--- config.mk ---
export PLATFORM = asap7
export DESIGN_NAME = joybus_poll_ctrl
export DESIGN_NICKNAME = d
export VERILOG_FILES = /design/src/rtl/joybus_poll_ctrl.sv
export SDC_FILE = /design/constraint.sdc
export NUM_CORES = 1
export LEC_CHECK = 0
export CAP_MARGIN = 25
export CORE_MARGIN = 1.5
export CORE_UTILIZATION = 51
export CORNER = TC
export CTS_BUF_LIST = BUFx8_ASAP7_75t_R
export DETAILED_ROUTE_END_ITERATION = 8
export DONT_BUFFER_PORTS = 1
export PLACE_DENSITY_LB_ADDON = 0.05
export REMOVE_ABC_BUFFERS = 1
export SLEW_MARGIN = 5
export SYNTH_ARGS = -nofsm -noshare
export SYNTH_HDL_FRONTEND = slang
export SYNTH_SLANG_ARGS = --single-unit
--- constraint.sdc ---
# times in ps, capacitances in fF
create_clock -name clk -period 380 [get_ports clk]
set_input_delay 19 -clock clk [delete_from_list [all_inputs] [get_ports clk]]
set_output_delay 19 -clock clk [all_outputs]
set_load 0.5 [all_outputs]
--- src/rtl/joybus_poll_ctrl.sv ---
// joybus_poll_ctrl: periodic / on-demand poll sequencer for a Joybus controller.
// Launches command transmission, waits for the reply, latches good reports and
// tracks consecutive failures to decide whether a controller is present.
`timescale 1ns/1ps
module joybus_poll_ctrl #(
    parameter int         POLL_PERIOD = 400000,
    parameter int         RX_TIMEOUT  = 12000,
    parameter int         MAX_RETRY   = 3,
    parameter logic [7:0] POLL_CMD    = 8'h01
) (
    input  logic        clk,
    input  logic        rst,
    input  logic        poll_en,
    input  logic        poll_now,
    output logic        tx_start,
    output logic [7:0]  tx_cmd,
    input  logic        tx_done,
    output logic        rx_start,
    input  logic        rx_done,
    input  logic [31:0] rx_data,
    output logic [31:0] cntlr_state,
    output logic        state_valid,
    output logic        cntlr_present,
    output logic [7:0]  err_cnt,
    output logic        busy
);

    localparam int PW = (POLL_PERIOD > 1) ? $clog2(POLL_PERIOD) : 1;
    localparam int TW = (RX_TIMEOUT > 1) ? $clog2(RX_TIMEOUT + 1) : 1;
    localparam int RW = (MAX_RETRY > 1) ? $clog2(MAX_RETRY + 1) : 1;

    localparam logic [PW-1:0] PERIOD_LAST  = PW'(POLL_PERIOD - 1);
    localparam logic [TW-1:0] TIMEOUT_LAST = TW'(RX_TIMEOUT - 1);
    localparam logic [RW-1:0] RETRY_MAX    = RW'(MAX_RETRY);

    typedef enum logic [2:0] {
        ST_IDLE, ST_SEND, ST_WAIT_TX, ST_RECV, ST_WAIT_RX, ST_LATCH, ST_FAIL
    } state_t;

    state_t        r_state;
    state_t        w_next;
    logic [PW-1:0] r_period_cnt;
    logic          r_pend;
    logic [TW-1:0] r_tmo_cnt;
    logic [RW-1:0] r_retry;
    logic [31:0]   r_rx_buf;
    logic [31:0]   r_cntlr_state;
    logic          r_state_valid;
    logic          r_present;
    logic [7:0]    r_err_cnt;
    logic [7:0]    r_tx_cmd;

    logic          w_period_wrap;
    logic          w_take;
    logic          w_tmo;
    logic          w_rx_good;
    logic [RW-1:0] w_retry_next;
    logic          w_tx_start;
    logic          w_rx_start;
    logic          w_busy;

    assign w_period_wrap = poll_en && (r_period_cnt == PERIOD_LAST);
    assign w_take        = (r_state == ST_IDLE) && r_pend;
    assign w_tmo         = (r_tmo_cnt == TIMEOUT_LAST);
    assign w_rx_good     = (r_rx_buf != 32'hFFFF_FFFF);
    assign w_retry_next  = (r_retry >= (RETRY_MAX - RW'(1))) ? RETRY_MAX : (r_retry + RW'(1));

    // State register.
    always_ff @(posedge clk) begin
        if (rst) r_state <= ST_IDLE;
        else     r_state <= w_next;
    end

    // Next-state decode and strobe outputs; done pulses only count in their wait state.
    always_comb begin
        w_next     = r_state;
        w_tx_start = 1'b0;
        w_rx_start = 1'b0;
        w_busy     = 1'b1;
        case (r_state)
            ST_IDLE: begin
                w_busy = 1'b0;
                if (r_pend) w_next = ST_SEND;
            end
            ST_SEND: begin
                w_tx_start = 1'b1;
                w_next     = ST_WAIT_TX;
            end
            ST_WAIT_TX: begin
                if (tx_done)    w_next = ST_RECV;
                else if (w_tmo) w_next = ST_FAIL;
            end
            ST_RECV: begin
                w_rx_start = 1'b1;
                w_next     = ST_WAIT_RX;
            end
            ST_WAIT_RX: begin
                if (rx_done)    w_next = ST_LATCH;
                else if (w_tmo) w_next = ST_FAIL;
            end
            ST_LATCH: w_next = w_rx_good ? ST_IDLE : ST_FAIL;
            ST_FAIL:  w_next = ST_IDLE;
            default:  w_next = ST_IDLE;
        endcase
    end

    // Poll period counter; held at zero while periodic polling is disabled.
    always_ff @(posedge clk) begin
        if (rst || !poll_en)    r_period_cnt <= '0;
        else if (w_period_wrap) r_period_cnt <= '0;
        else                    r_period_cnt <= r_period_cnt + PW'(1);
    end

    // Pending-poll flag; a request arriving in the cycle the flag is consumed merges into that poll.
    always_ff @(posedge clk) begin
        if (rst)                            r_pend <= 1'b0;
        else if (w_take)                    r_pend <= 1'b0;
        else if (w_period_wrap || poll_now) r_pend <= 1'b1;
    end

    // Response timeout counter, restarted whenever a tx or rx phase begins.
    always_ff @(posedge clk) begin
        if (rst)
            r_tmo_cnt <= '0;
        else if (r_state == ST_SEND || r_state == ST_RECV)
            r_tmo_cnt <= '0;
        else if (r_state == ST_WAIT_TX || r_state == ST_WAIT_RX)
            r_tmo_cnt <= r_tmo_cnt + TW'(1);
    end

    // Capture the receiver shift register on an accepted rx_done.
    always_ff @(posedge clk) begin
        if (r_state == ST_WAIT_RX && rx_done) r_rx_buf <= rx_data;
    end

    // Report latch, presence tracking and error bookkeeping.
    always_ff @(posedge clk) begin
        if (rst) begin
            r_cntlr_state <= '0;
            r_state_valid <= 1'b0;
            r_present     <= 1'b0;
            r_retry       <= '0;
            r_err_cnt     <= '0;
            r_tx_cmd      <= 8'h00;
        end else begin
            r_state_valid <= 1'b0;
            if (w_take) r_tx_cmd <= POLL_CMD;
            if (r_state == ST_LATCH && w_rx_good) begin
                r_cntlr_state <= r_rx_buf;
                r_state_valid <= 1'b1;
                r_present     <= 1'b1;
                r_retry       <= '0;
            end
            if (r_state == ST_FAIL) begin
                r_err_cnt <= (r_err_cnt == 8'hFF) ? 8'hFF : (r_err_cnt + 8'd1);
                r_retry   <= w_retry_next;
                if (w_retry_next == RETRY_MAX) r_present <= 1'b0;
            end
        end
    end

    assign tx_start      = w_tx_start;
    assign rx_start      = w_rx_start;
    assign busy          = w_busy;
    assign tx_cmd        = r_tx_cmd;
    assign cntlr_state   = r_cntlr_state;
    assign state_valid   = r_state_valid;
    assign cntlr_present = r_present;
    assign err_cnt       = r_err_cnt;

endmodule

# Word level (Yosys, flattened, before mapping)
# Index checks and enable logic that the tools add are counted.
# word_totals
inputBits	38
register_bits	114
out_inout_bits	53
# op_classes
order_cmp	1
mux	17
reduce_logical	14
n_eq_ne	12
n_addsub	4
# ops
cell	n
32-bit inequality test, second input constant	1
19-bit by 1-bit adder with 19-bit output, second input constant	1
19-bit equality test, second input constant	1
3-bit one-hot mux with 6 select lines	1
3-bit 2-to-1 mux	5
14-bit by 1-bit adder with 14-bit output, second input constant	1
14-bit equality test, second input constant	1
3-bit equality test, second input constant	3
8-bit by 1-bit adder with 8-bit output, second input constant	1
8-bit equality test, second input constant	1
8-bit 2-to-1 mux	1
1-bit 2-to-1 mux	7
3-bit by 2-bit equality test with 1-bit output, second input constant	2
2-bit 2-to-1 mux	3
2-bit OR reduction	3
1-bit logical AND	4
1-bit logical OR	4
3-bit by 1-bit equality test with 1-bit output, second input constant	1
3-bit logical NOT	1
2-bit by 1-bit adder with 2-bit output, second input constant	1
2-bit equality test, second input constant	1
2-bit greater-or-equal comparator, second input constant	1
2-bit inequality test, second input constant	1
2-bit nonzero test	1
1-bit logical NOT	1

# Depth between registers and ports, before layout
# Gate-level depths: netlist of run 1.
# depth
ltp_word	5
ltp_mapped	8
mapped_depth_nobuf	5

# Worst setup path after synthesis of run 1
# Ideal clock, no wire load.
# synth_timing
kind	register to register
startpoint	register r_period_cnt[0]
endpoint	register r_period_cnt[15]
path_slack_ps	87.6
arrival_time_ps	275.1
stages_incl_launch_ff	7
required_ps	362.7
synth_period_minus_slack_ps	292.4
setup_time_ps	17.3
path_cell_list	DFFHQNx1 > OR4x1 > BUFx3 > OR4x1 > OR3x1 > XOR2x2 > AND2x2
# synth_between
elab_chain_cells	3
word_cells_on_any_way	4
cone_classes	1 x add/sub; 1 x eq/ne; 2 x reduce/logical
# synth_lines
element	line_no	text
start: declaration	42	logic [PW-1:0] r_period_cnt;
start signal: assignment	111	else r_period_cnt <= r_period_cnt + PW'(1);
parallel branches: the longest is 3 deep, another holds 19-bit by 1-bit adder with 19-bit output	-	
# Parallel ways; which one is timed is not known.
# A chain may end at the register's enable or synchronous reset.

# Final worst setup path of run 1
# layout_timing
startpoint	register r_rx_buf[2]
endpoint	register r_cntlr_state[17] (netlist: cntlr_state[17])
# layout_between
elab_chain_cells	2
# layout_lines
element	line_no	text
start: declaration	46	logic [31:0] r_rx_buf;
start signal: assignment	133	if (r_state == ST_WAIT_RX && rx_done) r_rx_buf <= rx_data;
32-bit inequality test	65	assign w_rx_good = (r_rx_buf != 32'hFFFF_FFFF);
1-bit logical AND	148	if (r_state == ST_LATCH && w_rx_good) begin
end signal: assignment	149	r_cntlr_state <= r_rx_buf;
end: declaration	47	logic [31:0] r_cntlr_state;
# Every way passes these cells.

==> qor.csv, run 1 <==
stage,metric,value,unit
grt,Overflow after GRT,0,
routing,final WL,1.27,mm
setup_path,Worst setup SP type,flop,
placed_design,Setup WS pre-CTS,61.4,ps
logic_synthesis,synthesized area,69.4,µm²
timing,Worst Clk Skew,4.44,ps
logic_synthesis,register area share after synthesis,0.479,
power,P per Cell Area,9990,mW/mm²
timing,final setup fails,0,
power,Leak Pwr,76.2,nW
grt,M4 Resource Use GR,0.0324,
finish,Final nets,654,
grt,M2 Use GR,0.157,
clock_network,Clock Root Buffer,BUFx8,
timing,RSZ-0062 raised after global routing,no,
logic_synthesis,warning count from the yosys run,1,
floorplanning,die area,215,µm²
clock_network,TritonCTS buffer count,17,
grt,largest net degree at the start of global routing,39,
routing,remaining antenna violation count after routing,0,
floorplanning,die height,14.7,µm
routing,DR pass1 iterations,2,
outcome,status,"finished, final reports clean",
logic_synthesis,most common cell in the netlist,DFFHQNx1,
setup_path,CP max-delay cell,OR4x2,
power,Pwr Total,0.818,mW
setup_path,cells along the critical path,"OR4x1, OR5x1, OR4x2, NAND2x2, BUFx3, AOI21x1",
timing,Final WS setup,57.2,ps
grt,vias in the first global route,4576,
finish,area of the multi-input gates,30.3,µm²
setup_path,Worst setup EP type,flop,
timing,Max Slew Vio Count,0,
setup_path,"critical path fanouts, max",13,
floorplanning,IO Count,91,
finish,synth-to-layout area growth,17.9,%
logic_synthesis,Yosys cell types,32,
logic_synthesis,"FFs w/ async S/R, synth",0,
finish,"non-filler cells, final",713,
logic_synthesis,syn_area_per_cell,0.135,µm²
routing,vias per cell,6.44,
placed_design,Final HPWL DP,863,µm
timing,Tcrit/Tclk final,0.850,
grt,gr busiest metal,M2,
clock_network,H-tree depth,4,
timing,Worst-Margin Slew,162,ps
power,VDD IR max,3760,µV
floorplanning,die width,14.7,µm
finish,sequential cell area,33.2,µm²
grt,grt M3 use,0.146,
logic_synthesis,Synth top area share,0.479,
floorplanning,core footprint,132,µm²
clock_network,CTS tree,built,
clock_network,CTS max path bufs,2,
clock_network,clk slew on worst S/H paths,14,ps
routing,Starting DRT DRC Count,77,
timing,fmax,3100,MHz
timing,final hold viol count,0,
finish,n_diodes,0,
routing,DRC violations left,0,
logic_synthesis,register bit total from synthesis,114,
placed_design,dpl cells,577,
logic_synthesis,Synth area leader,DFFHQNx1,
logic_synthesis,cell count after synthesis,513,
floorplanning,Initial Util,0.527,
logic_synthesis,commonest cells in the netlist,"DFFHQNx1, AO21x1, INVx1",
worst_hold_path,HP Class,primary input to flop,
timing,Worst slew margin,0.493,
floorplanning,Rows,42,
logic_synthesis,"top cells by area, synth","DFFHQNx1, AO21x1, AOI21x1, NOR2x1, INVx1",
grt,Total GRT Usage,0.0752,
placed_design,GPL Wtd Cong,0.536,
routing,Avg WL per Cell,1.78,µm
setup_path,CP arrival,377,ps
clock_network,clk sinks,114,
setup_path,WP data required,434,ps
routing,Via Count,4594,
flow_run,Max Cap Viol,0,
clock_network,"Clk Latency, worst-skew pair",62,ps
logic_synthesis,prevailing post-synth register cell,DFFHQNx1,
finish,share of layout cells above drive strength 1,0.300,
finish,fillers,712,
placed_design,Buffers on Ports,0,
timing,fin crit period,323,ps
clock_network,quantity of gates resized following cts,0,
setup_path,kind of critical path,flop to flop,
grt,first-pass GRT wire length,2.06,mm
setup_path,CP peak stage delay,60,ps
## logic make-up (layout without fill, tap and decap cells)
logic type | after synthesis | after routing | share of synthesized area
AND/OR/NAND/NOR | 157 | 157 | 0.207
AO/OA/AOI/OAI | 132 | 132 | 0.195
flip-flops | 114 | 114 | 0.479
buffers and inverters | 94 | 204 | 0.0838
XOR/XNOR | 15 | 15 | 0.0349
other | 1 | 7 | 0.000630
## critical path: cells and delay by family (launching register included)
family	cells	cell delay, ps
simple gates	4	196
flops	1	59
buf+inv	1	44
compound gates	1	13
## registers in the layout, indices dropped and copies added (netlist names)
name / count
cntlr_present: 1
cntlr_state: 32
err_cnt: 8
r_pend: 1
r_period_cnt: 19
r_retry: 2
r_rx_buf: 32
r_state: 3
r_tmo_cnt: 14
state_valid: 1
tx_cmd: 1
## power by group
group | switching [mW] | internal [mW] | leakage [nW] | total, mW
sequential | 0.0116 | 0.379 | 24.8 | 0.390
combinational | 0.0398 | 0.0527 | 45.7 | 0.0925
clock | 0.140 | 0.195 | 5.76 | 0.335
## metal layers
| metal | part of all wire | vias to the layer above | wire length, µm |
|---|---|---|---|
| M1 | - | 1916 | - |
| M2 | 0.39 | 2393 | 495 |
| M3 | 0.47 | 213 | 596 |
| M4 | 0.081 | 72 | 103 |
| M5 | 0.058 | 0 | 73 |
| M6 | 0 | 0 | 0 |
| M7 | 0 | - | 0 |
## cells in the final DEF (no fill, tap or decap), types with 2 or more instances in the layout
cell type,n
BUFx3,4
AOI21x1,36
OR5x1,6
AND4x1,5
TIELOx1,7
OA21x2,9
INVx3,2
INVx1,62
XOR2x2,7
AOI221x1,2
OAI21x1,8
OR3x1,23
AND2x2,11
XNOR2x2,7
AO21x1,69
NAND2x1,17
BUFx6f,4
NOR2x1,41
OA211x2,5
OR2x2,6
INVx2,4
INVx4,2
DFFHQNx1,114
OR4x1,16
BUFx2,104
BUFx8,21
AND3x1,28
## layout make-up
type / instances / share of cell area
clock buffer: 21 / 0.0449
clock inverter: 11 / 0.00908
inverter: 60 / 0.0320
multi-input combinational: 304 / 0.370
sequential: 114 / 0.406
tap: 84 / 0.0299
tie: 7 / 0.00374
timing repair buffer: 112 / 0.104
## what timing repair did
action | CTS | global route
hold endpoints to repair | 74 | 1
hold buffers | 103 | 1
setup buffers | 0 | 0
## final timing paths
kind | start | endpoint | slack, ps | cells after the start
worst min register to register | cntlr_state[23]$_SDFFE_PP0P_ | cntlr_state[23]$_SDFFE_PP0P_ | 52 | 1
worst max register to register | r_rx_buf[2]$_DFFE_PP_ | cntlr_state[17]$_SDFFE_PP0P_ | 57 | 6
worst max-delay path | r_rx_buf[2]$_DFFE_PP_ | cntlr_state[17]$_SDFFE_PP0P_ | 57 | 6
worst min-delay path | poll_en | r_period_cnt[4]$_SDFF_PP0_ | 3 | 4
## metrics by stage
stage	area (µm²)	util	hold WS [ps]	setup TNS (ps)
final	81.9	0.622	2.94	0
after global routing	81.9	0.622	2.15	0
after CTS	81.8	0.621	0.575	0
after detailed placement	69.9	0.531	19.9	0
after global placement	69.9	0.531	20.2	0
after floorplan	66.5	-	13.7	-1962
Power figures use the tool's default switching activity.
==> run 2: changes to the inputs <==
- clock period: 380 -> 290 ps (I/O delays scaled with it)
==> run 2 against run 1 <==
  * Hold slack improved by 2.5 ps
  * Clock skew shrank 0.62 ps
  * Sequential power rose by 30%
  * Clock power is 30% higher
  * Worst setup slack worse by 52 ps
  * Global-route usage is 0.40 points higher
  * Critical path depth is the same
  * Routed wire length increased by 6.1%
  * Via count increased by 6.1%
  * Maximum frequency up 13%
  * Non-clock buffer count is 35 higher
==> qor.csv, run 2 (synthesized netlist as in run 1, its figures left out) <==
stage,metric,value,unit,change
power,Pwr Total,1.09,mW,was 0.818 mW
placed_design,GPL Wtd Cong,0.534,,was 0.536
flow_run,Max Cap Viol,0,,unchanged
routing,Via Count,4876,,was 4594
setup_path,R2R Path End,cntlr_present$_SDFF_PP0_,,was cntlr_state[17]$_SDFFE_PP0P_
routing,Starting DRT DRC Count,158,,was 77
setup_path,Reg2Reg Setup Slack,5,ps,was 57 ps
outcome,status,"finished, final reports clean",,unchanged
timing,Tcrit/Tclk final,0.982,,was 0.850
worst_hold_path,HP Class,primary input to flop,,unchanged
routing,DR pass1 iterations,2,,unchanged
clock_network,Clock Root Buffer,BUFx8,,unchanged
setup_path,worst r2r src,r_rx_buf[8]$_DFFE_PP_,,was r_rx_buf[2]$_DFFE_PP_
floorplanning,Rows,42,,unchanged
power,P_sw,0.254,mW,was 0.191 mW
finish,"non-filler cells, final",748,,was 713
floorplanning,die width,14.7,µm,unchanged
power,clock power share,0.401,,was 0.410
finish,Final nets,689,,was 654
floorplanning,die area,215,µm²,unchanged
finish,Final Util,0.645,,was 0.622
floorplanning,Initial Util,0.527,,unchanged
finish,synth-to-layout area growth,22.2,%,was 17.9%
placed_design,Buffers on Ports,0,,unchanged
timing,final setup fails,0,,unchanged
grt,vias in the first global route,4798,,was 4576
timing,Final WS setup,5.10,ps,was 57.2 ps
placed_design,Setup WS pre-CTS,8.50,ps,was 61.4 ps
setup_path,"critical path fanouts, max",4,,was 13
timing,Worst-Margin Slew,167,ps,was 162 ps
power,Logic pwr share,0.133,,was 0.113
finish,"most common cell after layout, fill and taps aside",DFFHQNx1,,unchanged
timing,Worst slew margin,0.479,,was 0.493
grt,Overflow after GRT,0,,unchanged
routing,remaining antenna violation count after routing,0,,unchanged
power,P per Cell Area,12800,mW/mm²,was 9990 mW/mm²
routing,Avg WL per Cell,1.80,µm,was 1.78 µm
setup_path,Worst setup SP type,flop,,unchanged
finish,most frequent cells in the layout,"DFFHQNx1, BUFx2, AO21x1, INVx1, NOR2x1",,unchanged
placed_design,Final HPWL DP,911,µm,was 863 µm
floorplanning,IO Count,91,,unchanged
timing,Hold Worst Slack,5.40,ps,was 2.94 ps
power,VDD IR max,4550,µV,was 3760 µV
finish,share of layout cells above drive strength 1,0.340,,was 0.300
setup_path,CP arrival,339,ps,was 377 ps
setup_path,Worst setup EP type,flop,,unchanged
routing,vias per cell,6.52,,was 6.44
setup_path,worst reg-to-reg path cell count,6,,unchanged
setup_path,CP Buf/Inv Count,1,,unchanged
power,sequential power share,0.466,,was 0.477
setup_path,"Largest delay share family, worst path",simple AND/OR/NAND/NOR gates,,unchanged
timing,final hold viol count,0,,unchanged
timing,Max Slew Vio Count,0,,unchanged
timing,fmax,3510,MHz,was 3100 MHz
setup_path,critical path depth in cells,6,,unchanged
setup_path,Critical path origin,r_rx_buf[8]$_DFFE_PP_,,was r_rx_buf[2]$_DFFE_PP_
setup_path,Worst Setup EP,cntlr_present$_SDFF_PP0_,,was cntlr_state[17]$_SDFFE_PP0P_
finish,n_diodes,0,,unchanged
power,Leak Pwr,82.6,nW,was 76.2 nW
routing,DRC violations left,0,,unchanged
timing,Worst Clk Skew,3.82,ps,was 4.44 ps
setup_path,CP max-delay cell,DFFHQNx1,,was OR4x2
power,internal power,0.835,mW,was 0.626 mW
clock_network,clk slew on worst S/H paths,15,ps,was 14 ps
clock_network,TritonCTS buffer count,17,,unchanged
clock_network,"Clk Latency, worst-skew pair",61,ps,was 62 ps
setup_path,CP peak stage delay,60,ps,about the same
clock_network,CTS max path bufs,2,,unchanged
placed_design,placed cell areas,72.5,µm²,was 69.9 µm²
setup_path,cells along the critical path,"OR4x1, OR5x1, OR4x2, BUFx3, AO21x1, OA211x2",,"was OR4x1, OR5x1, OR4x2, NAND2x2, BUFx3, AOI21x1"
placed_design,dpl cells,607,,was 577
timing,fin crit period,285,ps,was 323 ps
routing,final WL,1.35,mm,was 1.27 mm
power,Sw Ratio,0.233,,was 0.234
clock_network,CTS tree,built,,unchanged
grt,largest net degree at the start of global routing,39,,unchanged
grt,Total GRT Usage,0.0792,,was 0.0752
floorplanning,core footprint,132,µm²,unchanged
floorplanning,die height,14.7,µm,unchanged
setup_path,kind of critical path,flop to flop,,unchanged
finish,Final Cell Area,84.9,µm²,was 81.9 µm²
clock_network,clk sinks,114,,unchanged
setup_path,WP data required,344,ps,was 434 ps
timing,Sum Neg Setup Slack,0,ps,unchanged
grt,first-pass GRT wire length,2.20,mm,was 2.06 mm
clock_network,H-tree depth,4,,unchanged
worst_hold_path,Hold Path Depth,4,,unchanged
[run 2: changes by cell type in the layout (fill, tap and decap cells not counted)]
cell | before | now
BUFx6f | 4 | 3
BUFx2 | 104 | 105
INVx1 | 62 | 60
INVx5 | 1 | 0
BUFx4f | 0 | 1
INVx3 | 2 | 3
INVx2 | 4 | 7
INVx4 | 2 | 1
BUFx3 | 4 | 38
[run 2: final cells by class]
type / instances / area [µm²]
well taps: 84 / 2.45
repair buffers: 147 / 11.5
multi-input cells: 304 / 30.3
inverters: 60 / 2.62
fillers: 677 / 46.8
clock buffers: 21 / 3.67
clock inverters: 11 / 0.714
flip-flops and latches: 114 / 33.2
tie cells: 7 / 0.306
[run 2: routing by layer]
metal / up-vias / GRT usage / wire (µm)
M1: 1986 / - / -
M2: 2603 / 0.167 / 523
M3: 217 / 0.159 / 658
M4: 70 / 0.0359 / 104
M5: 0 / 0.0252 / 59
M6: 0 / 0 / 0
M7: - / 0 / 0
[run 2: worst min-delay path by stage]
stage                                         end  slack, ps  startpoint
after global placement     tx_cmd[0]$_SDFFE_PP0P_         16         rst
after CTS                 r_state[2]$_SDFFE_PP0P_          4     tx_done
after detailed placement   tx_cmd[0]$_SDFFE_PP0P_         16         rst
final                     r_state[2]$_SDFFE_PP0P_          5     tx_done
after global routing      r_state[2]$_SDFFE_PP0P_          3     tx_done
after floorplan           err_cnt[2]$_SDFFE_PP0P_          9         rst
[run 2: worst register-to-register path, stage by stage (launching register included)]
cell and delay, ps:
DFFHQNx1 60, OR4x1 38, OR5x1 48, OR4x2 52, BUFx3 26, AO21x1 20, OA211x2 34
[run 2: power by group through the flow]
| stage | Sequential, mW | Clock, mW | Combinational, mW |
|---|---|---|---|
| final | 0.508 | 0.437 | 0.144 |
| after global routing | 0.508 | 0.459 | 0.152 |
| after CTS | 0.509 | 0.440 | 0.141 |
| after detailed placement | 0.522 | 0 | 0.107 |
| after global placement | 0.522 | 0 | 0.106 |
| after floorplan | 0.524 | 0 | 0.0785 |
[run 2: timing repair]
item,CTS,global route
endpoints found under the hold margin,74,0
endpoints found under the setup margin,0,32
hold buffers,105,0
gates resized for setup,0,2
setup buffers,0,4
==> run 3: changes to the inputs <==
- BUFFER_PORTS_ARGS: unset -> -buffer_cell BUFx3_ASAP7_75t_R
- CTS_CLUSTER_SIZE: unset -> 28
- DONT_BUFFER_PORTS: 1 -> unset
==> run 3 against run 2 <==
  * Non-clock buffer count up 41
  * Flip-flop and latch count did not move
  * First-iteration DRC count down 41%
  * Critical path depth unchanged
  * Hold slack got worse by 3.6 ps
  * Power is 3.0% lower
  * Utilization increased by 3.0 points
  * Via count grew 0.76%
  * Clock-buffer cell count decreased by 2
  * Die area is the same
  * Worst setup slack improved by 3.2 ps
  * Register-to-register slack gained 3 ps
==> qor.csv, run 3 (synthesized netlist as in run 1, its figures left out) <==
stage,metric,value,unit,change
routing,final WL,1.27,mm,was 1.35 mm
timing,Max Slew Vio Count,0,,unchanged
power,Leak Pwr,89.8,nW,was 82.6 nW
routing,Starting DRT DRC Count,94,,was 158
placed_design,placed cell areas,79.5,µm²,was 72.5 µm²
setup_path,cells along the critical path,"OR4x1, OR5x1, OR4x2, NAND2x2, BUFx12f, AOI21x1",,"was OR4x1, OR5x1, OR4x2, BUFx3, AO21x1, OA211x2"
placed_design,Buffers on Ports,83,,was 0
grt,vias in the first global route,4909,,was 4798
floorplanning,die height,14.7,µm,unchanged
setup_path,critical path depth in cells,6,,unchanged
setup_path,Worst Setup EP,cntlr_state[12]$_SDFFE_PP0P_,,was cntlr_present$_SDFF_PP0_
power,VDD IR max,4530,µV,was 4550 µV
routing,DRC violations left,0,,unchanged
setup_path,WP data required,345,ps,was 344 ps
flow_run,Max Cap Viol,0,,unchanged
floorplanning,die area,215,µm²,unchanged
outcome,status,"finished, final reports clean",,unchanged
setup_path,"critical path fanouts, max",22,,was 4
timing,Worst-Margin Slew,113,ps,was 167 ps
finish,share of layout cells above drive strength 1,0.376,,was 0.340
floorplanning,IO Count,91,,unchanged
worst_hold_path,HP Class,primary input to flop,,unchanged
setup_path,CP Buf/Inv Count,1,,unchanged
routing,M4 wire len,97,µm,was 104 µm
grt,largest net degree at the start of global routing,39,,unchanged
power,P per Cell Area,11900,mW/mm²,was 12800 mW/mm²
timing,final setup fails,0,,unchanged
placed_design,Final HPWL DP,922,µm,was 911 µm
setup_path,Critical path origin,r_rx_buf[7]$_DFFE_PP_,,was r_rx_buf[8]$_DFFE_PP_
clock_network,H-tree depth,4,,unchanged
routing,DR pass1 iterations,3,,was 2
clock_network,clk sinks,114,,unchanged
finish,synth-to-layout area growth,28.0,%,was 22.2%
setup_path,CP max-delay cell,OR4x2,,was DFFHQNx1
timing,fmax,3550,MHz,was 3510 MHz
grt,first-pass GRT wire length,2.12,mm,was 2.20 mm
grt,Total GRT Usage,0.0749,,was 0.0792
timing,final hold viol count,0,,unchanged
placed_design,GPL Wtd Cong,0.538,,was 0.534
timing,fin crit period,282,ps,was 285 ps
routing,Avg WL per Cell,1.61,µm,was 1.80 µm
timing,Sum Neg Setup Slack,0,ps,unchanged
floorplanning,core footprint,132,µm²,unchanged
routing,WL M3,612,µm,was 658 µm
setup_path,worst r2r src,r_rx_buf[7]$_DFFE_PP_,,was r_rx_buf[8]$_DFFE_PP_
power,Pwr Total,1.06,mW,was 1.09 mW
timing,Tcrit/Tclk final,0.971,,was 0.982
setup_path,kind of critical path,flop to flop,,unchanged
setup_path,"Largest delay share family, worst path",simple AND/OR/NAND/NOR gates,,unchanged
setup_path,Reg2Reg Setup Slack,8,ps,was 5 ps
timing,Worst Clk Skew,4.06,ps,was 3.82 ps
finish,fillers,711,,was 677
routing,remaining antenna violation count after routing,0,,unchanged
finish,n_diodes,0,,unchanged
floorplanning,Rows,42,,unchanged
setup_path,worst reg-to-reg path cell count,6,,unchanged
setup_path,CP arrival,336,ps,was 339 ps
clock_network,clk slew on worst S/H paths,15,ps,about the same
clock_network,TritonCTS buffer count,17,,unchanged
floorplanning,die width,14.7,µm,unchanged
timing,RSZ-0062 raised after global routing,no,,
finish,Final nets,730,,was 689
setup_path,Worst setup EP type,flop,,unchanged
routing,M2 Wirelength,492,µm,was 523 µm
finish,"most common cell after layout, fill and taps aside",BUFx3,,was DFFHQNx1
finish,most frequent cells in the layout,"BUFx3, DFFHQNx1, AO21x1, BUFx2, INVx1",,"was DFFHQNx1, BUFx2, AO21x1, INVx1, NOR2x1"
clock_network,Clock Root Buffer,BUFx8,,unchanged
routing,Via Count,4913,,was 4876
finish,"non-filler cells, final",789,,was 748
timing,Worst slew margin,0.645,,was 0.479
finish,Final Cell Area,88.9,µm²,was 84.9 µm²
routing,vias per cell,6.23,,was 6.52
placed_design,dpl cells,687,,was 607
setup_path,R2R Path End,cntlr_state[12]$_SDFFE_PP0P_,,was cntlr_present$_SDFF_PP0_
floorplanning,Initial Util,0.527,,unchanged
clock_network,"Clk Latency, worst-skew pair",62,ps,was 61 ps
clock_network,CTS max path bufs,2,,unchanged
grt,Overflow after GRT,0,,unchanged
clock_network,CTS tree,built,,unchanged
setup_path,CP peak stage delay,55,ps,was 60 ps
setup_path,Worst setup SP type,flop,,unchanged
## run 3: cell count changes in the layout (fill, tap and decap cells not counted), sizes merged
| cell | change |
|---|---|
| BUF | +39 |
| INV | +2 |
## run 3: per-stage QoR
stage / worst slack (ps) / hold slack [ps] / util
after floorplan: -161 / 9.21 / -
final: 8.30 / 1.83 / 0.675
after global placement: 12.4 / 38.0 / 0.604
after global routing: 1.27 / 1.01 / 0.675
after CTS: 4.09 / 0.426 / 0.673
after detailed placement: 8.04 / 38.2 / 0.604
## run 3: how the worst min path moves through the flow
stage,cells past startpoint,slack (ps),startpoint,endpoint
finish,4,2,rst,r_state[2]$_SDFFE_PP0P_
global route,4,1,rst,r_state[2]$_SDFFE_PP0P_
CTS,4,0.4,rst,r_state[2]$_SDFFE_PP0P_
detailed placement,2,38,rx_data[6],r_rx_buf[6]$_DFFE_PP_
global placement,2,38,rx_data[5],r_rx_buf[5]$_DFFE_PP_
floorplan,1,9,rst,err_cnt[2]$_SDFFE_PP0P_
## run 3: metal layers
layer | vias to the layer above | track usage | share of wire
M1 | 2068 | - | -
M2 | 2553 | 0.150 | 0.39
M3 | 225 | 0.151 | 0.48
M4 | 67 | 0.0339 | 0.077
M5 | 0 | 0.0319 | 0.051
M6 | 0 | 0 | 0
M7 | - | 0 | 0
## run 3: report_power, final
part	total (mW)	switching, mW	internal (mW)
sequential	0.508	0.0117	0.496
clock	0.414	0.181	0.233
combinational	0.134	0.0572	0.0769
total	1.06	0.250	0.806
## run 3: repair_timing
item                       4_1_cts  5_1_grt
gates resized for setup          0        3
setup buffers                    0        2
setup endpoints to repair        0       30
hold buffers                    68        0
hold endpoints to repair        34        0
## run 3: area by class of cell
cell class / instances / area (µm²) / share of cell area
Clock buffer: 19 / 3.32 / 0.0374
Clock inverter: 13 / 0.831 / 0.00935
Inverter: 60 / 2.62 / 0.0295
Multi-Input combinational cell: 304 / 30.3 / 0.341
Sequential cell: 114 / 33.2 / 0.374
Tap cell: 84 / 2.45 / 0.0276
Tie cell: 7 / 0.306 / 0.00344
Timing Repair Buffer: 188 / 15.8 / 0.177
## run 3: tightest hold or removal path, cell delays in order
cell and delay [ps]:
BUFx3 13, INVx1 10, OA21x2 21, OA21x2 17
